This run uses the ASAP7 PDK with modified .lib files. The gates' delay, capacitance and power values were changed, so the results differ from those of the original ASAP7. The other PDK files (.lef, .gds, wire RC) are unchanged.

==> src/rtl/aes_pkg.sv <==
// Shared AES decryption-datapath definitions: state width, FSM encoding and
// the InvShiftRows byte mapping used by both the serial and parallel blocks.
package aes_pkg;

  localparam int AES_STATE_W = 128;
  localparam int AES_BYTES   = 16;

  typedef enum logic [1:0] {
    IDLE,
    RUN,
    DONE
  } inv_ss_state_t;

  // InvShiftRows moves byte (row r, column c) to column (c + r) mod 4 of the
  // same row. With k = r + 4c the column sits in k[3:2] and the row in k[1:0],
  // so the 2-bit add wraps mod 4 for free.
  function automatic logic [3:0] inv_shift_dst(input logic [3:0] k);
    logic [1:0] r;
    logic [1:0] c;
    r = k[1:0];
    c = k[3:2];
    return {c + r, r};
  endfunction

endpackage

==> src/rtl/invSubBytes.sv <==
// Combinational AES inverse S-box: one byte in, its InvSubBytes image out.
module invSubBytes (
  input  logic [7:0] data,
  output logic [7:0] result
);

  localparam logic [7:0] INV_SBOX [0:255] = '{
    8'h52, 8'h09, 8'h6a, 8'hd5, 8'h30, 8'h36, 8'ha5, 8'h38, 8'hbf, 8'h40, 8'ha3, 8'h9e, 8'h81, 8'hf3, 8'hd7, 8'hfb,
    8'h7c, 8'he3, 8'h39, 8'h82, 8'h9b, 8'h2f, 8'hff, 8'h87, 8'h34, 8'h8e, 8'h43, 8'h44, 8'hc4, 8'hde, 8'he9, 8'hcb,
    8'h54, 8'h7b, 8'h94, 8'h32, 8'ha6, 8'hc2, 8'h23, 8'h3d, 8'hee, 8'h4c, 8'h95, 8'h0b, 8'h42, 8'hfa, 8'hc3, 8'h4e,
    8'h08, 8'h2e, 8'ha1, 8'h66, 8'h28, 8'hd9, 8'h24, 8'hb2, 8'h76, 8'h5b, 8'ha2, 8'h49, 8'h6d, 8'h8b, 8'hd1, 8'h25,
    8'h72, 8'hf8, 8'hf6, 8'h64, 8'h86, 8'h68, 8'h98, 8'h16, 8'hd4, 8'ha4, 8'h5c, 8'hcc, 8'h5d, 8'h65, 8'hb6, 8'h92,
    8'h6c, 8'h70, 8'h48, 8'h50, 8'hfd, 8'hed, 8'hb9, 8'hda, 8'h5e, 8'h15, 8'h46, 8'h57, 8'ha7, 8'h8d, 8'h9d, 8'h84,
    8'h90, 8'hd8, 8'hab, 8'h00, 8'h8c, 8'hbc, 8'hd3, 8'h0a, 8'hf7, 8'he4, 8'h58, 8'h05, 8'hb8, 8'hb3, 8'h45, 8'h06,
    8'hd0, 8'h2c, 8'h1e, 8'h8f, 8'hca, 8'h3f, 8'h0f, 8'h02, 8'hc1, 8'haf, 8'hbd, 8'h03, 8'h01, 8'h13, 8'h8a, 8'h6b,
    8'h3a, 8'h91, 8'h11, 8'h41, 8'h4f, 8'h67, 8'hdc, 8'hea, 8'h97, 8'hf2, 8'hcf, 8'hce, 8'hf0, 8'hb4, 8'he6, 8'h73,
    8'h96, 8'hac, 8'h74, 8'h22, 8'he7, 8'had, 8'h35, 8'h85, 8'he2, 8'hf9, 8'h37, 8'he8, 8'h1c, 8'h75, 8'hdf, 8'h6e,
    8'h47, 8'hf1, 8'h1a, 8'h71, 8'h1d, 8'h29, 8'hc5, 8'h89, 8'h6f, 8'hb7, 8'h62, 8'h0e, 8'haa, 8'h18, 8'hbe, 8'h1b,
    8'hfc, 8'h56, 8'h3e, 8'h4b, 8'hc6, 8'hd2, 8'h79, 8'h20, 8'h9a, 8'hdb, 8'hc0, 8'hfe, 8'h78, 8'hcd, 8'h5a, 8'hf4,
    8'h1f, 8'hdd, 8'ha8, 8'h33, 8'h88, 8'h07, 8'hc7, 8'h31, 8'hb1, 8'h12, 8'h10, 8'h59, 8'h27, 8'h80, 8'hec, 8'h5f,
    8'h60, 8'h51, 8'h7f, 8'ha9, 8'h19, 8'hb5, 8'h4a, 8'h0d, 8'h2d, 8'he5, 8'h7a, 8'h9f, 8'h93, 8'hc9, 8'h9c, 8'hef,
    8'ha0, 8'he0, 8'h3b, 8'h4d, 8'hae, 8'h2a, 8'hf5, 8'hb0, 8'hc8, 8'heb, 8'hbb, 8'h3c, 8'h83, 8'h53, 8'h99, 8'h61,
    8'h17, 8'h2b, 8'h04, 8'h7e, 8'hba, 8'h77, 8'hd6, 8'h26, 8'he1, 8'h69, 8'h14, 8'h63, 8'h55, 8'h21, 8'h0c, 8'h7d
  };

  assign result = INV_SBOX[data];

endmodule

==> src/rtl/inv_sub_shift_serial.sv <==
// Byte-serial InvShiftRows + InvSubBytes: one captured state is pushed byte by
// byte through a single inverse S-box, each result landing at its
// InvShiftRows destination, then handed downstream over valid/ready.
module inv_sub_shift_serial
  import aes_pkg::*;
(
  input  logic                   clk,
  input  logic                   reset,
  input  logic [AES_STATE_W-1:0] in_data,
  input  logic                   in_valid,
  output logic                   in_ready,
  output logic [AES_STATE_W-1:0] out_data,
  output logic                   out_valid,
  input  logic                   out_ready
);

  inv_ss_state_t          state;
  inv_ss_state_t          state_next;
  logic [3:0]             cnt;
  logic [AES_STATE_W-1:0] state_q;
  logic [AES_STATE_W-1:0] out_q;
  logic                   in_ready_q;
  logic                   out_valid_q;
  logic                   accept;
  logic [7:0]             sub_in;
  logic [7:0]             sub_out;
  logic [3:0]             dst;

  assign accept    = in_valid && in_ready_q;
  assign dst       = inv_shift_dst(cnt);
  assign in_ready  = in_ready_q;
  assign out_valid = out_valid_q;
  assign out_data  = out_q;

  // Pick source byte cnt out of the captured state for the shared S-box.
  always_comb begin
    sub_in = '0;
    for (int i = 0; i < AES_BYTES; i++) begin
      if (4'(i) == cnt) begin
        sub_in = state_q[AES_STATE_W-1-8*i -: 8];
      end
    end
  end

  invSubBytes u_inv_sub_bytes (
    .data   (sub_in),
    .result (sub_out)
  );

  // Next-state logic: accept in IDLE, 16 byte cycles in RUN, hold in DONE.
  always_comb begin
    state_next = state;
    case (state)
      IDLE:    if (accept) state_next = RUN;
      RUN:     if (cnt == 4'd15) state_next = DONE;
      DONE:    if (out_ready) state_next = IDLE;
      default: state_next = IDLE;
    endcase
  end

  // State register plus handshake flags decoded from the next state, so they
  // are registered yet line up exactly with the state they describe.
  always_ff @(posedge clk) begin
    if (reset) begin
      state       <= IDLE;
      in_ready_q  <= 1'b1;
      out_valid_q <= 1'b0;
    end else begin
      state       <= state_next;
      in_ready_q  <= (state_next == IDLE);
      out_valid_q <= (state_next == DONE);
    end
  end

  // Capture the incoming state and step the byte counter; the counter only
  // wraps 15 -> 0 on the cycle RUN hands over to DONE.
  always_ff @(posedge clk) begin
    if (reset) begin
      state_q <= '0;
      cnt     <= '0;
    end else if (accept) begin
      state_q <= in_data;
      cnt     <= '0;
    end else if (state == RUN) begin
      cnt <= cnt + 4'd1;
    end
  end

  // Write each substituted byte into its InvShiftRows slot of the result.
  always_ff @(posedge clk) begin
    if (reset) begin
      out_q <= '0;
    end else if (state == RUN) begin
      for (int i = 0; i < AES_BYTES; i++) begin
        if (4'(i) == dst) begin
          out_q[AES_STATE_W-1-8*i -: 8] <= sub_out;
        end
      end
    end
  end

endmodule

==> config.mk <==
export PLATFORM = asap7
export DESIGN_NAME = inv_sub_shift_serial
export DESIGN_NICKNAME = d
export VERILOG_FILES = /design/src/rtl/aes_pkg.sv /design/src/rtl/invSubBytes.sv /design/src/rtl/inv_sub_shift_serial.sv
export SDC_FILE = /design/constraint.sdc
export NUM_CORES = 1
export LEC_CHECK = 0
export BUFFER_PORTS_ARGS = -buffer_cell BUFx2_ASAP7_75t_R
export CORE_MARGIN = 2
export CORE_UTILIZATION = 30
export CORNER = TC
export DETAILED_ROUTE_END_ITERATION = 10
export HOLD_SLACK_MARGIN = 15.0
export PLACE_DENSITY = 0.57
export SLEW_MARGIN = 20
export SYNTH_ARGS = -nofsm -noshare
export SYNTH_HDL_FRONTEND = slang
export SYNTH_SLANG_ARGS = --single-unit
export TC_NLDM_LIB_FILES = /design/modified/asap7sc7p5t_AO_RVT_TT_nldm_211120.lib /design/modified/asap7sc7p5t_INVBUF_RVT_TT_nldm_220122.lib /design/modified/asap7sc7p5t_OA_RVT_TT_nldm_211120.lib /design/modified/asap7sc7p5t_SIMPLE_RVT_TT_nldm_211120.lib /design/modified/asap7sc7p5t_SEQ_RVT_TT_nldm_220123.lib
==> constraint.sdc <==
# times in ps, capacitances in fF
create_clock -name clk -period 500 [get_ports clk]
set_clock_uncertainty 15 [all_clocks]
set_input_delay 50 -clock clk [delete_from_list [all_inputs] [get_ports clk]]
set_output_delay 50 -clock clk [all_outputs]
set_load 2 [all_outputs]
==> asap7_excerpts/config.mk <==
# Some lines of asap7/config.mk
# The design's config.mk overrides what is set with ?=.
export DONT_USE_CELLS          = *x1p*_ASAP7* *xp*_ASAP7*
export DONT_USE_CELLS          += SDF* ICG*
export MIN_ROUTING_LAYER       ?= M2
export MIN_CLK_ROUTING_LAYER   ?= M4
export MAX_ROUTING_LAYER       ?= M7
==> asap7_excerpts/tech.lef <==
# Some lines of asap7/lef/asap7_tech_1x_201209.lef
LAYER M1
  TYPE ROUTING ;
  DIRECTION VERTICAL ;
  PITCH 0.036 ;
  WIDTH 0.018 ;
END M1
LAYER M2
  TYPE ROUTING ;
  DIRECTION HORIZONTAL ;
  WIDTH 0.018 ;
  PITCH 0.045 0.036 ;
END M2
LAYER M3
  TYPE ROUTING ;
  DIRECTION VERTICAL ;
  PITCH 0.036 ;
  WIDTH 0.018 ;
END M3
LAYER M4
  TYPE ROUTING ;
  DIRECTION HORIZONTAL ;
  PITCH 0.048 ;
  WIDTH 0.024 ;
END M4
LAYER M5
  TYPE ROUTING ;
  DIRECTION VERTICAL ;
  PITCH 0.048 ;
  WIDTH 0.024 ;
END M5
LAYER M6
  TYPE ROUTING ;
  DIRECTION HORIZONTAL ;
  PITCH 0.064 ;
  WIDTH 0.032 ;
END M6
LAYER M7
  TYPE ROUTING ;
  DIRECTION VERTICAL ;
  PITCH 0.064 ;
  WIDTH 0.032 ;
  TYPE ROUTING ;
  DIRECTION VERTICAL ;
END M7
# Some lines of asap7/lef/asap7sc7p5t_28_R_1x_220121a.lef
SITE asap7sc7p5t
  CLASS CORE ;
  SIZE 0.054 BY 0.270 ;
END asap7sc7p5t
==> asap7_excerpts/setRC.tcl <==
# Some lines of asap7/setRC.tcl
# Resistance in kohm and capacitance in fF, per um of wire. Final timing uses extracted values instead.
set_layer_rc -layer M2 -resistance 4.62311E-02 -capacitance 1.84542E-01
set_layer_rc -layer M3 -resistance 3.63251E-02 -capacitance 1.53955E-01
set_layer_rc -layer M4 -resistance 2.03083E-02 -capacitance 1.89434E-01
set_layer_rc -layer M5 -resistance 1.93005E-02 -capacitance 1.71593E-01
set_layer_rc -layer M6 -resistance 1.18619E-02 -capacitance 1.76146E-01
set_layer_rc -layer M7 -resistance 1.25311E-02 -capacitance 1.47030E-01
set_wire_rc -signal -resistance 3.23151E-02 -capacitance 1.73323E-01
set_wire_rc -clock -resistance 5.13971E-02 -capacitance 1.44549E-01
==> asap7_excerpts/modified/cells.lib <==
/* Modified .lib (not the original ASAP7 values) */
/* Excerpt of the modified library that the flow read. Cells: for some kinds of gate, the type with
   the most total area after synthesis of run 1. Some cells of the worst setup path after layout of
   run 1 are included. Delay tables are given for some arcs of that path, cut to the rows and
   columns near its slews and loads. Where several tables fit an arc's edges, the slowest sets its
   delay; tables that set no delay on this path are left out. The other tables are samples, cut to
   their first index points. All files have the units and conditions of the first. Other cells,
   attributes and tables are omitted. */
/* /design/modified/asap7sc7p5t_AO_RVT_TT_nldm_211120.lib (modified) */
library (asap7sc7p5t_AO_RVT_TT_nldm_211120) {
  delay_model : table_lookup;
  capacitive_load_unit (1,ff);
  leakage_power_unit : "1pW";
  time_unit : "1ps";
  voltage_unit : "1V";
  nom_voltage : 0.7;
  lu_table_template (delay_template_7x7_x1) {
    variable_1 : input_net_transition;
    variable_2 : total_output_net_capacitance;
  }
  cell (AO21x1_ASAP7_75t_R) {
    area : 0.08748;
    leakage_power () {
      value : 103.133;
    }
    pin (Y) {
      direction : output;
      function : "(A1 * A2) + (B)";
      max_capacitance : 46.08;
    }
    pin (A1) {
      direction : input;
      capacitance : 0.45594;
    }
    pin (A2) {
      direction : input;
      capacitance : 0.467416;
    }
    pin (B) {
      direction : input;
      capacitance : 0.468004;
    }
  }
  cell (AOI211x1_ASAP7_75t_R) {
    area : 0.17496;
    pin (Y) {
      direction : output;
      function : "(!A1 * !B * !C) + (!A2 * !B * !C)";
      max_capacitance : 46.08;
      timing () {
        related_pin : "C";
        timing_sense : negative_unate;
        timing_type : combinational;
        when : "(!A1 * A2 * !B)";
        cell_rise (delay_template_7x7_x1) {
          index_1 ("10, 20");
          index_2 ("0.72, 1.44, 2.88");
          values ( \
            "12.6311, 16.7172, 24.6826", \
            "15.4105, 19.4745, 27.3156" \
          );
        }
      }
    }
    pin (A1) {
      direction : input;
      capacitance : 0.673509;
    }
    pin (A2) {
      direction : input;
      capacitance : 0.742148;
    }
    pin (B) {
      direction : input;
      capacitance : 0.722151;
    }
    pin (C) {
      direction : input;
      capacitance : 0.790636;
    }
  }
}
/* /design/modified/asap7sc7p5t_INVBUF_RVT_TT_nldm_220122.lib (modified) */
library (asap7sc7p5t_INVBUF_RVT_TT_nldm_211120) {
  lu_table_template (delay_template_7x7_x1) {
    variable_1 : input_net_transition;
    variable_2 : total_output_net_capacitance;
  }
  power_lut_template (power_template_7x7_x1) {
    variable_1 : input_transition_time;
    variable_2 : total_output_net_capacitance;
  }
  cell (BUFx2_ASAP7_75t_R) {
    area : 0.0729;
    leakage_power () {
      value : 139.155;
    }
    pin (Y) {
      direction : output;
      function : "A";
      max_capacitance : 92.16;
      internal_power () {
        related_pin : "A";
        rise_power (power_template_7x7_x1) {
          index_1 ("5, 10");
          index_2 ("1.44, 2.88, 5.76");
          values ( \
            "0.126869, 0.132936, 0.138415", \
            "0.124208, 0.129771, 0.135976" \
          );
        }
      }
    }
    pin (A) {
      direction : input;
      capacitance : 0.528936;
    }
  }
  cell (BUFx6f_ASAP7_75t_R) {
    area : 0.1458;
    pin (Y) {
      direction : output;
      function : "A";
      max_capacitance : 184.32;
      timing () {
        related_pin : "A";
        timing_sense : positive_unate;
        timing_type : combinational;
        cell_fall (delay_template_7x7_x1) {
          index_1 ("10, 20, 40, 80");
          index_2 ("23.04, 46.08, 92.16");
          values ( \
            "19.1678, 27.2472, 43.1982", \
            "21.3899, 29.4574, 45.3776", \
            "25.3647, 33.4216, 49.4219", \
            "30.9395, 39.0499, 54.9921" \
          );
        }
      }
    }
    pin (A) {
      direction : input;
      capacitance : 1.19084;
    }
  }
  cell (INVx1_ASAP7_75t_R) {
    area : 0.04374;
    leakage_power () {
      value : 56.7863;
    }
    pin (Y) {
      direction : output;
      function : "!A";
      max_capacitance : 46.08;
      timing () {
        related_pin : "A";
        timing_sense : negative_unate;
        timing_type : combinational;
        cell_rise (delay_template_7x7_x1) {
          index_1 ("5, 10");
          index_2 ("0.72, 1.44, 2.88");
          values ( \
            "8.15044, 11.6127, 18.3791", \
            "10.2652, 13.7068, 20.4292" \
          );
        }
      }
    }
    pin (A) {
      direction : input;
      capacitance : 0.657124;
    }
  }
}
/* /design/modified/asap7sc7p5t_OA_RVT_TT_nldm_211120.lib (modified) */
library (asap7sc7p5t_OA_RVT_TT_nldm_211120) {
  lu_table_template (delay_template_7x7_x1) {
    variable_1 : input_net_transition;
    variable_2 : total_output_net_capacitance;
  }
  power_lut_template (power_template_7x7_x1) {
    variable_1 : input_transition_time;
    variable_2 : total_output_net_capacitance;
  }
  cell (OA211x2_ASAP7_75t_R) {
    area : 0.11664;
    leakage_power () {
      value : 107.743;
    }
    pin (Y) {
      direction : output;
      function : "(A1 * B * C) + (A2 * B * C)";
      max_capacitance : 92.16;
      timing () {
        related_pin : "A1";
        timing_sense : positive_unate;
        timing_type : combinational;
        cell_fall (delay_template_7x7_x1) {
          index_1 ("20, 40");
          index_2 ("1.44, 2.88");
          values ( \
            "29.6069, 32.9272", \
            "33.7797, 37.0569" \
          );
        }
      }
      internal_power () {
        related_pin : "C";
        when : "(!A1 * A2 * B)";
        rise_power (power_template_7x7_x1) {
          index_1 ("5, 10, 20");
          index_2 ("1.44, 2.88");
          values ( \
            "0.151434, 0.156409", \
            "0.149848, 0.154934", \
            "0.148719, 0.153415" \
          );
        }
      }
    }
    pin (A1) {
      direction : input;
      capacitance : 0.366069;
    }
    pin (A2) {
      direction : input;
      capacitance : 0.387681;
    }
    pin (B) {
      direction : input;
      capacitance : 0.295359;
    }
    pin (C) {
      direction : input;
      capacitance : 0.303341;
    }
  }
}
/* /design/modified/asap7sc7p5t_SIMPLE_RVT_TT_nldm_211120.lib (modified) */
library (asap7sc7p5t_SIMPLE_RVT_TT_nldm_211120) {
  lu_table_template (delay_template_7x7_x1) {
    variable_1 : input_net_transition;
    variable_2 : total_output_net_capacitance;
  }
  cell (AND3x1_ASAP7_75t_R) {
    area : 0.08748;
    leakage_power () {
      value : 113.859;
    }
    pin (Y) {
      direction : output;
      function : "(A * B * C)";
      max_capacitance : 46.08;
      timing () {
        related_pin : "B";
        timing_sense : positive_unate;
        timing_type : combinational;
        cell_fall (delay_template_7x7_x1) {
          index_1 ("40, 80");
          index_2 ("0.72, 1.44, 2.88, 5.76");
          values ( \
            "24.3694, 27.0925, 31.9979, 41.3178", \
            "31.1881, 34.0624, 39.07, 48.4366" \
          );
        }
      }
    }
    pin (A) {
      direction : input;
      capacitance : 0.465906;
    }
    pin (B) {
      direction : input;
      capacitance : 0.436882;
    }
    pin (C) {
      direction : input;
      capacitance : 0.436309;
    }
  }
  cell (MAJx2_ASAP7_75t_R) {
    area : 0.13122;
    leakage_power () {
      value : 123.884;
    }
    pin (Y) {
      direction : output;
      function : "(A * B) + (A * C) + (B * C)";
      max_capacitance : 92.16;
      timing () {
        related_pin : "A";
        timing_sense : positive_unate;
        timing_type : combinational;
        cell_rise (delay_template_7x7_x1) {
          index_1 ("5, 10");
          index_2 ("1.44, 2.88, 5.76");
          values ( \
            "26.3859, 31.068, 39.0178", \
            "28.182, 32.8548, 40.8042" \
          );
        }
      }
    }
    pin (A) {
      direction : input;
      capacitance : 0.460166;
    }
    pin (B) {
      direction : input;
      capacitance : 0.868337;
    }
    pin (C) {
      direction : input;
      capacitance : 0.738438;
    }
  }
  cell (NAND2x1_ASAP7_75t_R) {
    area : 0.08748;
    leakage_power () {
      value : 77.5502;
    }
    pin (Y) {
      direction : output;
      function : "(!A) + (!B)";
      max_capacitance : 46.08;
      timing () {
        related_pin : "A";
        timing_sense : negative_unate;
        timing_type : combinational;
        cell_rise (delay_template_7x7_x1) {
          index_1 ("5, 10");
          index_2 ("0.72, 1.44");
          values ( \
            "6.53757, 8.40502", \
            "7.61827, 9.54702" \
          );
        }
      }
    }
    pin (A) {
      direction : input;
      capacitance : 0.901067;
    }
    pin (B) {
      direction : input;
      capacitance : 0.901201;
    }
  }
  cell (NOR2x1_ASAP7_75t_R) {
    area : 0.08748;
    leakage_power () {
      value : 94.3722;
    }
    pin (Y) {
      direction : output;
      function : "(!A * !B)";
      max_capacitance : 46.08;
      timing () {
        related_pin : "A";
        timing_sense : negative_unate;
        timing_type : combinational;
        cell_rise (delay_template_7x7_x1) {
          index_1 ("5, 10, 20");
          index_2 ("0.72, 1.44");
          values ( \
            "7.69181, 10.017", \
            "8.93795, 11.2815", \
            "10.9165, 13.5242" \
          );
        }
      }
    }
    pin (A) {
      direction : input;
      capacitance : 0.921251;
    }
    pin (B) {
      direction : input;
      capacitance : 0.935806;
    }
  }
  cell (OR3x1_ASAP7_75t_R) {
    area : 0.08748;
    leakage_power () {
      value : 55.3204;
    }
    pin (Y) {
      direction : output;
      function : "(A) + (B) + (C)";
      max_capacitance : 46.08;
    }
    pin (A) {
      direction : input;
      capacitance : 0.437717;
    }
    pin (B) {
      direction : input;
      capacitance : 0.409266;
    }
    pin (C) {
      direction : input;
      capacitance : 0.409478;
    }
  }
  cell (OR4x1_ASAP7_75t_R) {
    area : 0.10206;
    pin (Y) {
      direction : output;
      function : "(A) + (B) + (C) + (D)";
      max_capacitance : 46.08;
      timing () {
        related_pin : "D";
        timing_sense : positive_unate;
        timing_type : combinational;
        cell_fall (delay_template_7x7_x1) {
          index_1 ("5, 10, 20");
          index_2 ("0.72, 1.44");
          values ( \
            "27.8722, 30.966", \
            "28.6403, 31.7245", \
            "30.0572, 33.1574" \
          );
        }
      }
    }
    pin (A) {
      direction : input;
      capacitance : 0.441169;
    }
    pin (B) {
      direction : input;
      capacitance : 0.408373;
    }
    pin (C) {
      direction : input;
      capacitance : 0.405355;
    }
    pin (D) {
      direction : input;
      capacitance : 0.419752;
    }
  }
  cell (XNOR2x2_ASAP7_75t_R) {
    area : 0.16038;
    leakage_power () {
      value : 260.191;
    }
    pin (Y) {
      direction : output;
      function : "(A * B) + (!A * !B)";
      max_capacitance : 92.16;
      timing () {
        related_pin : "A";
        timing_sense : positive_unate;
        timing_type : combinational;
        when : "B";
        cell_rise (delay_template_7x7_x1) {
          index_1 ("5, 10");
          index_2 ("1.44, 2.88");
          values ( \
            "27.2598, 31.8603", \
            "28.6971, 33.297" \
          );
        }
      }
    }
    pin (A) {
      direction : input;
      capacitance : 1.07965;
    }
    pin (B) {
      direction : input;
      capacitance : 1.04379;
    }
  }
}
/* /design/modified/asap7sc7p5t_SEQ_RVT_TT_nldm_220123.lib (modified) */
library (asap7sc7p5t_SEQ_RVT_TT_nldm_220123) {
  lu_table_template (delay_template_7x7) {
    variable_1 : input_net_transition;
    variable_2 : total_output_net_capacitance;
  }
  power_lut_template (passive_power_template_7x1) {
    variable_1 : input_transition_time;
  }
  cell (DFFHQNx1_ASAP7_75t_R) {
    area : 0.2916;
    leakage_power () {
      value : 199.871;
    }
    pin (QN) {
      direction : output;
      function : "IQN";
      max_capacitance : 46.08;
    }
    pin (CLK) {
      direction : input;
      capacitance : 0.375041;
      internal_power () {
        when : "(!D * !QN)";
        fall_power (passive_power_template_7x1) {
          index_1 ("5, 10");
          values ( \
            "0.298395, 0.296611" \
          );
        }
      }
    }
    pin (D) {
      direction : input;
      capacitance : 0.441469;
    }
    ff (IQN,IQNN) {
      clocked_on : "CLK";
      next_state : "!D";
    }
  }
  cell (DFFHQNx2_ASAP7_75t_R) {
    area : 0.30618;
    pin (QN) {
      direction : output;
      function : "IQN";
      max_capacitance : 92.16;
      timing () {
        related_pin : "CLK";
        timing_sense : non_unate;
        timing_type : rising_edge;
        cell_fall (delay_template_7x7) {
          index_1 ("5, 10, 20, 40");
          index_2 ("1.44, 2.88, 5.76");
          values ( \
            "60.3731, 66.7693, 76.7321", \
            "62.2332, 68.6254, 78.5863", \
            "65.7414, 72.1349, 82.0917", \
            "71.7468, 78.1332, 88.0941" \
          );
        }
      }
    }
    pin (CLK) {
      direction : input;
      capacitance : 0.375139;
    }
    pin (D) {
      direction : input;
      capacitance : 0.441633;
    }
    ff (IQN,IQNN) {
      clocked_on : "CLK";
      next_state : "!D";
    }
  }
}
(results with the modified .lib)
The excerpt's cells in the synthesized netlist of run 1

Instances and area:

| library cell     | number | area of all instances (µm²) |
|---|---|---|
| DFFHQNx1         | 263    | 76.691 |
| OA211x2          | 246    | 28.693 |
| BUFx2            | 351    | 25.588 |
| NAND2x1          | 266    | 23.270 |
| AO21x1           | 152    | 13.297 |
| OR3x1            | 79     | 6.911 |
| INVx1            | 151    | 6.605 |
| AND3x1           | 73     | 6.386 |
| NOR2x1           | 29     | 2.537 |
| OR4x1            | 20     | 2.041 |
| BUFx6f           | 9      | 1.312 |
| AOI211x1         | 5      | 0.875 |
| XNOR2x2          | 3      | 0.481 |
| MAJx2            | 1      | 0.131 |
| other types (28) | 426    | 49.834 |
| all cells        | 2074   | 244.652 |

Slew, load and delay along the final worst setup path of run 1

Loads are pin plus wire capacitance. Wire resistance can move a delay away from a plain table lookup.

Path type: flip-flop to flip-flop
Clock arrival at the launching flip-flop: 52.4 ps

Arc by arc:

| library cell | timing arc | transitions  | wire delay to the input (ps) | slew at the input (ps) | fanout | load (fF) | cell delay (ps) | arrival at the output (ps) |
|---|---|---|---|---|---|---|---|---|
| DFFHQNx2     | CLK -> QN  | rise -> fall | 0.0                          | 14.7                   | 3      | 4.53      | 75.9            | 128.3 |
| BUFx6f       | A -> Y     | fall -> fall | 0.1                          | 40.0                   | 39     | 29.45     | 21.4            | 149.7 |
| AND3x1       | B -> Y     | fall -> fall | 15.3                         | 53.3                   | 3      | 2.03      | 31.4            | 196.4 |
| OA211x2      | B -> Y     | fall -> fall | 0.2                          | 17.8                   | 1      | 1.69      | 33.6            | 230.2 |
| AOI211x1     | C -> Y     | fall -> rise | 0.3                          | 13.8                   | 1      | 0.71      | 13.6            | 244.2 |
| AND4x1       | A -> Y     | rise -> rise | 0.1                          | 18.1                   | 2      | 2.00      | 35.6            | 279.9 |
| OAI21x1      | A2 -> Y    | rise -> fall | 0.3                          | 25.6                   | 1      | 1.20      | 11.4            | 291.6 |
| BUFx6f       | A -> Y     | fall -> fall | 0.0                          | 12.7                   | 59     | 41.43     | 16.4            | 308.1 |
| AND2x2       | B -> Y     | fall -> fall | 18.9                         | 67.4                   | 6      | 5.69      | 44.4            | 371.4 |
| OA21x2       | A1 -> Y    | fall -> fall | 1.2                          | 26.0                   | 1      | 0.83      | 23.1            | 395.7 |
| OR4x1        | D -> Y     | fall -> fall | 0.1                          | 7.8                    | 1      | 0.72      | 28.3            | 424.0 |
| AO221x1      | B1 -> Y    | fall -> fall | 0.1                          | 10.5                   | 1      | 1.90      | 31.6            | 455.7 |
| AO32x1       | B1 -> Y    | fall -> fall | 0.4                          | 19.5                   | 1      | 0.74      | 30.4            | 486.5 |
| BUFx3        | A -> Y     | fall -> fall | 0.0                          | 11.1                   | 16     | 10.50     | 15.8            | 502.4 |
| OA211x2      | A1 -> Y    | fall -> fall | 6.9                          | 28.9                   | 1      | 0.53      | 29.4            | 538.6 |

Arrival time: 538.7 ps
Required time: 526.7 ps
Setup slack: -12.0 ps

(results with the modified .lib)
==> results of run 1 <==
-- per-layer routing --
layer,vias up,wire (um),track usage
M7,-,0,0
M6,0,1,0
M5,2,346,0.0205
M4,259,1020,0.0297
M3,1764,3560,0.159
M2,11000,2900,0.191
M1,7402,-,-
-- power breakdown --
group,total [mW],switching [mW],leakage [nW],internal [mW]
clock,0.341,0.193,7.85,0.148
combinational,0.453,0.251,164,0.202
sequential,0.369,0.0212,51.1,0.347
total,1.16,0.465,223,0.697
-- kinds of logic (layout without fill, tap and decap cells) --
family,count (synthesis),after routing
adder cells (fa/ha/maj),1,1
buffers and inverters,563,752
flip-flops,263,263
AND/OR/NAND/NOR,598,598
XOR/XNOR,3,3
AO/OA/AOI/OAI,646,646
-- state kept, by name, summed over array words and instances (netlist names) --
signal / cells
out_data: 128
in_ready: 1
state: 2
state_q: 128
cnt: 4
-- repair_timing --
action | CTS | global route
setup buffers | 0 | 11
gates resized for setup | 0 | 16
hold buffers | 197 | 44
hold endpoints to repair | 129 | 44
setup endpoints to repair | 0 | 128
-- area by class of cell --
cell class	instances	area, sq um	area share
inverters	155	7.00	0.0258
well taps	263	7.67	0.0283
repair buffers	571	44.0	0.162
clock buffers	18	4.74	0.0175
clock inverters	7	0.394	0.00145
multi-input cells	1248	131	0.481
repair inverters	1	0.0583	0.000215
flip-flops and latches	263	76.7	0.283
-- cell usage after synthesis, types with 2 or more instances --
library cell / instances
AO222x2: 3
AO211x2: 7
AND3x1: 73
AO21x1: 152
OA222x2: 8
INVx1: 151
OA22x2: 12
AOI211x1: 5
OA211x2: 246
OAI22x1: 5
DFFHQNx1: 263
AND2x2: 72
AOI221x1: 4
OR5x1: 6
OR4x1: 20
OA21x2: 73
AO22x1: 2
OAI21x1: 20
AOI21x1: 31
OA33x2: 2
BUFx3: 48
AND4x1: 19
OR3x1: 79
OA31x2: 19
AO32x1: 14
NAND2x1: 266
AO221x1: 33
XNOR2x2: 3
INVx2: 2
BUFx6f: 9
AND5x1: 10
NOR2x1: 29
OR2x2: 21
AOI22x1: 9
BUFx2: 351
-- tightest hold or removal path, delay by kind of cell --
kind / cells / cell delay, ps
buffers and inverters: 2 / 20
AOI/OAI and AO/OA: 1 / 24
-- worst paths after layout --
check         startpoint           end  slack [ps]  depth (start not counted)
max               cnt[0]  out_data[97]         -12                         14
min          in_data[68]   state_q[68]          17                          3
max reg2reg       cnt[0]  out_data[97]         -12                         14
min reg2reg     state[1]      state[0]          56                          1
==> results.txt, run 1 <==
status: complete, but fails checks
violated checks: negative setup slack
first-pass GRT wire length: 11.1 mm
fmax: 1950 MHz
layout cell share with drive strength beyond 1: 0.475
Worst VDD drop: 1.91 mV
Synth Cell Area: 245 sq um
pwr dens: 4290 mW/mm^2
Placed Area: 247 sq um
asr flop ratio synth: 0
post-route DRC violation count: 0
CTS tree: done
arrival time worst endpoint: 539 ps
DRT iter0 DRCs: 632
max-cap viol count: 0
ys flop type: DFFHQNx1
H-tree depth: 1
wire per inst: 3.10 um
clk slew on worst S/H paths: 15 ps
final std cells w/o fill: 2,526
Compound-Gate Fraction of Synth Area: 0.310
simple-gate share of the synthesized area: 0.219
GR Util All Layers: 0.0822
clk buf depth: 3
Layout Nets: 2,387
post-synth top area cell: DFFHQNx1
area of the core: 807 sq um
critical path type: reg -> reg
area grow syn2layout: 10.8%
cells along the critical path: BUFx6f -> AND3x1 -> OA211x2 -> AOI211x1 -> AND4x1 -> OAI21x1 -> BUFx6f -> AND2x2 -> OA21x2 -> OR4x1 -> AO221x1 -> AO32x1 -> BUFx3 -> OA211x2
pin count of the biggest net entering global routing: 82
Synth Net Count: 2,206
Yosys cell types: 42
routability cong.: 0.625
final setup TNS: -705 ps
Largest delay share family, worst path: compound AO/OA/AOI/OAI gates
max-slew violations: 0
Seq/Total Area, Yosys: 0.313
most common cell after layout, fill and taps aside: BUFx2
synth warn: 1
CP max stage delay: 76 ps
P_leak: 223 nW
highest-count cells in the layout ignoring fill and taps: BUFx2 (503), NAND2x1 (264), DFFHQNx1 (261), OA211x2 (246), INVx1 (154)
row cnt: 105
CP max stage cell: DFFHQNx2
clock sinks: 263
Synth top area share: 0.313
Core Util, Final: 0.336
WHS: 16.9 ps
Starting Density: 0.303
largest family of logic cells by synthesized area: compound AO/OA/AOI/OAI gates
Period minus WS final: 512 ps
Max-Slew Margin vs Limit: 0.534
placed insts: 2,248
die width: 32.6 um
layout filler cell count: 3,749
Synth Register Bits: 263
Worst Max-Slew Pin Slew: 149 ps
worst path bufs/invs: 3
CTS Buf Count: 15
Post-Place Worst Slack: 9.08 ps
Port Buffer Count: 261
Startpoint Class: flop
latest clock arrival within the worst-skew pair: 52 ps
die area: 0.00106 sq mm
final hold violation count: 0
hpwl dp: 5.64 mm
total power: 1.16 mW
worst hold path class: in -> reg
Worst Path Max Fanout: 59
adder-cell share of the synthesized area: 0.000536
post-route design area: 271 sq um
CTS root buf: BUFx8
vias: 20,400
final setup margin: -12.0 ps
Vias/cell: 8.08
mean area per synthesized cell: 0.118 sq um
GRT Residual Overflow: 0
Routed WL: 7.83 mm
antenna-violating nets left: 0
vias in the first global route: 17,700
largest cells by area after synthesis: DFFHQNx1 (31%), OA211x2 (12%), BUFx2 (10%)
fin crit share: 1.02
Die Height: 32.6 um
n_diodes: 0
WP data required: 527 ps
setup violators final: 119
# IOs: 262
cell count after synthesis: 2,074
critical path endpoint category: flop
xor and xnor fraction of the mapped netlist area: 0.00197
First-pass DRT Iterations: 4
No activity file was read; power rests on OpenSTA's default activity.
==> run 2: changes to the inputs <==
CELL_PAD_IN_SITES_DETAIL_PLACEMENT = 1   (was default)
CELL_PAD_IN_SITES_GLOBAL_PLACEMENT = 2   (was default)
PLACE_DENSITY = 0.77   (was 0.57)
(results with the modified .lib)
==> run 2 against run 1 <==
  * The run still ends with negative setup slack unresolved
  * Total power rose by 3.6%
  * Core utilization rose by 0.23 points
  * First-iteration DRC count fell by 16%
  * Largest cell class unchanged
  * Critical path depth did not move
  * Global-route usage rose by 0.69 points
  * Count of clock-buffer cells in the layout rose by 4
  * Critical endpoint is now out_data[111]
  * Clock power rose by 9.1%
  * Routed wire length rose by 6.8%
==> results.txt, run 2 (same netlist as run 1, synthesis figures left out) <==
status: complete, but fails checks
violated checks: negative setup slack
placed insts: 2,249
Worst Path Max Fanout: 59
area grow syn2layout: 11.5%
fmax: 1940 MHz
antenna-violating nets left: 0
sequential share of power: 0.307
GR peak layer: M2
n_diodes: 0
cells along the critical path: BUFx8 -> CKINVDCx8 -> AND2x2 -> AO32x1 -> OR4x1 -> AO221x1 -> BUFx6f -> AND2x2 -> OA21x2 -> AOI211x1 -> OA222x2 -> AO221x1 -> BUFx6f -> AO21x1
final setup TNS: -490 ps
DRT iter0 DRCs: 532
hpwl dp: 5.92 mm
FF-to-FF Start: cnt[1]
WHS Endpoint: state_q[10]
pin count of the biggest net entering global routing: 74
CTS tree: done
Period minus WS final: 514 ps
CP max stage cell: DFFHQNx1
final std cells w/o fill: 2,542
Starting Density: 0.303
clock sinks: 263
first-pass GRT wire length: 11.9 mm
Post-Place Worst Slack: 10.5 ps
M3 GRT Util: 0.180
fin crit share: 1.03
most common cell after layout, fill and taps aside: BUFx2
die width: 32.6 um
wire per inst: 3.29 um
CTS Buf Count: 16
Int Pwr: 0.722 mW
clk buf depth: 3
P_leak: 225 nW
M4 usage: 0.0318
clock network power share: 0.309
clk slew on worst S/H paths: 12 ps
post-route DRC violation count: 0
row cnt: 105
Critical R2R Capture: out_data[111]
GR Util All Layers: 0.0891
WP depth: 14
GRT Residual Overflow: 0
NetSw: 0.482 mW
pwr dens: 4410 mW/mm^2
setup violators final: 93
WHS Path Cells: 3
worst hold path class: in -> reg
Worst VDD drop: 1.78 mV
Port Buffer Count: 261
critical path endpoint category: flop
Max-Slew Margin vs Limit: 0.553
area of the core: 807 sq um
latest clock arrival within the worst-skew pair: 56 ps
total power: 1.20 mW
Routed WL: 8.36 mm
FF-to-FF path depth: 14
vias in the first global route: 18,600
Largest delay share family, worst path: compound AO/OA/AOI/OAI gates
highest-count cells in the layout ignoring fill and taps: BUFx2 (519), NAND2x1 (264), DFFHQNx1 (263), OA211x2 (246)
M2 Usage GRT: 0.201
H-tree depth: 1
Startpoint Class: flop
die area: 0.00106 sq mm
layout filler cell count: 4,763
CTS root buf: BUFx8
WP data required: 522 ps
# IOs: 262
routability cong.: 0.629
layout cell share with drive strength beyond 1: 0.478
critical path type: reg -> reg
WHS: 18.1 ps
First-pass DRT Iterations: 4
Sw Ratio: 0.400
arrival time worst endpoint: 536 ps
hold_sp: in_data[10]
final setup margin: -14.3 ps
reg2reg setup slack: -14 ps
max-cap viol count: 0
Worst Max-Slew Pin Slew: 143 ps
Die Height: 32.6 um
vias: 20,600
Layout Nets: 2,401
worst path bufs/invs: 4
CP max stage delay: 54 ps
Gate power share: 0.384
final hold violation count: 0
max-slew violations: 0
Vias/cell: 8.10
-- run 2: changes by cell type in the layout (fill, tap and decap cells not counted), moves of 2 or more --
cell | previous run | this run
BUFx10 | 2 | 4
DFFHQNx2 | 2 | 0
BUFx6f | 21 | 16
BUFx2 | 503 | 519
DFFHQNx1 | 261 | 263
BUFx16f | 12 | 14
INVx1 | 154 | 152
INVx5 | 2 | 0
-- run 2: routing by layer --
metal | part of all wire | up-vias | routed length (um)
M1 | - | 7432 | -
M2 | 0.38 | 11400 | 3160
M3 | 0.48 | 1495 | 3980
M4 | 0.11 | 231 | 920
M5 | 0.035 | 2 | 294
M6 | 0.00012 | 0 | 1
M7 | 0 | - | 0
-- run 2: through the flow --
stage | util | cell area, sq um
floorplan | - | 245
global placement | 0.306 | 247
detailed placement | 0.306 | 247
CTS | 0.336 | 271
global route | 0.338 | 273
finish | 0.338 | 273
-- run 2: repair_timing --
item | CTS | global route
endpoints found under the setup margin | 0 | 62
resized for setup | 0 | 19
endpoints found under the hold margin | 129 | 1
hold buffers | 255 | 1
setup buffers | 0 | 8
-- run 2: tightest hold or removal path, delay by kind of cell --
family / cells / cell delay, ps
AO/OA/AOI/OAI: 1 / 25
buffers and inverters: 2 / 21
-- run 2: power by group through the flow --
| stage | Sequential (mW) | Clock [mW] | Combinational, mW |
|---|---|---|---|
| global route | 0.371 | 0.394 | 0.479 |
| detailed placement | 0.377 | 0 | 0.421 |
| floorplan | 0.370 | 0 | 0.354 |
| CTS | 0.371 | 0.376 | 0.449 |
| finish | 0.370 | 0.372 | 0.463 |
| global placement | 0.377 | 0 | 0.419 |
-- run 2: worst max-delay path by stage --
stage,start,endpoint,slack (ps)
2_1_floorplan,cnt[1],out_data[106],56
3_3_place_gp,cnt[1],out_data[109],11
3_5_place_dp,cnt[1],out_data[109],10
4_1_cts,cnt[1],out_data[101],0.2
5_1_grt,cnt[1],out_data[89],-13
6_report,cnt[1],out_data[111],-14
-- run 2: final cells by class --
type                       instances  area (sq um)  share of cell area
timing repair buffer             585          45.0               0.165
clock inverter                     6         0.365             0.00134
inverter                         155          7.25              0.0266
clock buffer                      22          5.60              0.0205
tap                              263          7.67              0.0281
multi-input combinational       1248           130               0.478
sequential                       263          76.7               0.281
==> run 3: changes to the inputs <==
CORE_MARGIN = 1.5   (was 2)
CTS_BUF_LIST = BUFx16f_ASAP7_75t_R   (was default)
HOLD_SLACK_MARGIN = default   (was 15.0)
(results with the modified .lib)
==> run 3 against run 2 <==
  * The run now ends clean
  * Sequential power about the same
  * Clock power increased by 1%
  * Critical path depth unchanged
  * Core utilization decreased by 2.4 points
  * Routed wire length decreased by 7.5%
  * Total power decreased by 2.0%
  * Count of clock-buffer cells in the layout decreased by 5
  * Sequential share of layout area increased by 2.1 points
  * Combinational power decreased by 6.7%
  * First-iteration DRC count increased by 18%
  * Critical path type unchanged
  * Critical endpoint is now out_data[20]
  * Largest cell class unchanged
  * Largest power group unchanged
==> results.txt, run 3 (same netlist as run 1, synthesis figures left out) <==
status: complete, no violations
Placed Area: 246 sq um
Period minus WS final: 490 ps
Die Height: 31.6 um
latest clock arrival within the worst-skew pair: 45 ps
Port Buffer Count: 261
area grow syn2layout: 3.71%
H-tree depth: 1
RSZ-0062 raised after global routing: no
worst path bufs/invs: 4
fmax: 2040 MHz
clk buf depth: 3
Sw Ratio: 0.397
die area: 996 sq um
WP data required: 521 ps
GRT Residual Overflow: 0
worst hold path class: in -> reg
NetSw: 0.469 mW
# IOs: 262
Int Pwr: 0.711 mW
antenna-violating nets left: 0
Worst Max-Slew Pin Slew: 185 ps
layout cell share with drive strength beyond 1: 0.408
Worst VDD drop: 2.02 mV
critical path type: reg -> reg
critical path endpoint category: flop
first-pass GRT wire length: 11.1 mm
WHS: 10.8 ps
CTS root buf: BUFx16f
P_leak: 206 nW
clock network power share: 0.320
CTS Buf Count: 16
Gate power share: 0.366
CTS tree: done
clock sinks: 263
post-route design area: 254 sq um
Routed WL: 7.73 mm
area of the core: 808 sq um
hpwl dp: 5.68 mm
DR WL M3: 3.54 mm
total power: 1.18 mW
GR Util All Layers: 0.0885
Post-CTS Hold Buffers: 0
row cnt: 105
Starting Density: 0.303
routability cong.: 0.630
placed insts: 2,242
pwr dens: 4650 mW/mm^2
final std cells w/o fill: 2,282
vias in the first global route: 17,400
sequential share of power: 0.314
cells along the critical path: BUFx4f -> AND3x1 -> OA211x2 -> INVx1 -> AND4x1 -> OA21x2 -> BUFx4f -> NAND2x1 -> AO222x2 -> OA21x2 -> OR5x1 -> AO32x1 -> BUFx3 -> OA211x2
Largest delay share family, worst path: compound AO/OA/AOI/OAI gates
DRT iter0 DRCs: 627
CP max stage cell: DFFHQNx1
max-slew violations: 0
arrival time worst endpoint: 511 ps
CP max stage delay: 67 ps
post-route DRC violation count: 0
M4 wire len: 839 um
final hold violation count: 0
clk slew on worst S/H paths: 9 ps
vias: 19,300
WL M2: 3.04 mm
final setup TNS: 0 ps
Startpoint Class: flop
most common cell after layout, fill and taps aside: NAND2x1
pin count of the biggest net entering global routing: 100
die width: 31.6 um
max-cap viol count: 0
Max-Slew Margin vs Limit: 0.421
First-pass DRT Iterations: 4
Worst Path Max Fanout: 23
wire per inst: 3.39 um
Vias/cell: 8.46
Layout Nets: 2,141
fin crit share: 0.980
highest-count cells in the layout ignoring fill and taps: NAND2x1 (266), DFFHQNx1 (263), BUFx2 (261), OA211x2 (246), INVx1 (154)
n_diodes: 0
setup violators final: 0
-- run 3: cell count changes in the layout (fill, tap and decap cells not counted), sizes merged --
cell | previous run | this run
BUF | 607 | 342
CKINVDC | 1 | 0
INV | 160 | 166
-- run 3: power groups by stage --
stage	Sequential, mW	Combinational (mW)	Clock, mW
finish	0.371	0.432	0.377
global route	0.371	0.450	0.402
CTS	0.371	0.419	0.384
detailed placement	0.377	0.418	0
global placement	0.377	0.417	0
floorplan	0.370	0.354	0
-- run 3: what timing repair did --
action                     4_1_cts  5_1_grt
resized for setup                0        7
setup buffers                    0       12
setup endpoints to repair        0       66
-- run 3: final timing paths --
check,slack (ps),end,depth (start not counted),start
max,10,out_data[20],14,cnt[1]
min,11,state[1],3,out_ready
max reg2reg,10,out_data[20],14,cnt[1]
min reg2reg,56,state[0],1,state[1]
-- run 3: area by class of cell --
| type | count | area [sq um] |
|---|---|---|
| clock buffer | 17 | 5.45 |
| timing repair buffer | 325 | 26.2 |
| multi-input combinational | 1248 | 130 |
| tap | 263 | 7.67 |
| inverter | 155 | 6.97 |
| sequential | 263 | 76.7 |
| fill | 4459 | 555 |
| clock inverter | 11 | 0.642 |
-- run 3: through the flow --
stage | worst slack, ps | util
3_3_place_gp | 12.8 | 0.304
6_report | 10.1 | 0.314
4_1_cts | 6.58 | 0.312
5_1_grt | 0.969 | 0.314
2_1_floorplan | 56.0 | -
3_5_place_dp | 10.9 | 0.304
-- run 3: per-layer routing --
metal / part of all wire / global-route usage
M2: 0.39 / 0.212
M3: 0.46 / 0.171
M4: 0.11 / 0.0275
M5: 0.040 / 0.0216
M6: 0 / 0
M7: 0 / 0
-- run 3: tightest hold or removal path: stages --
cell and delay (ps):
BUFx2 9, OR3x1 11, AOI21x1 9
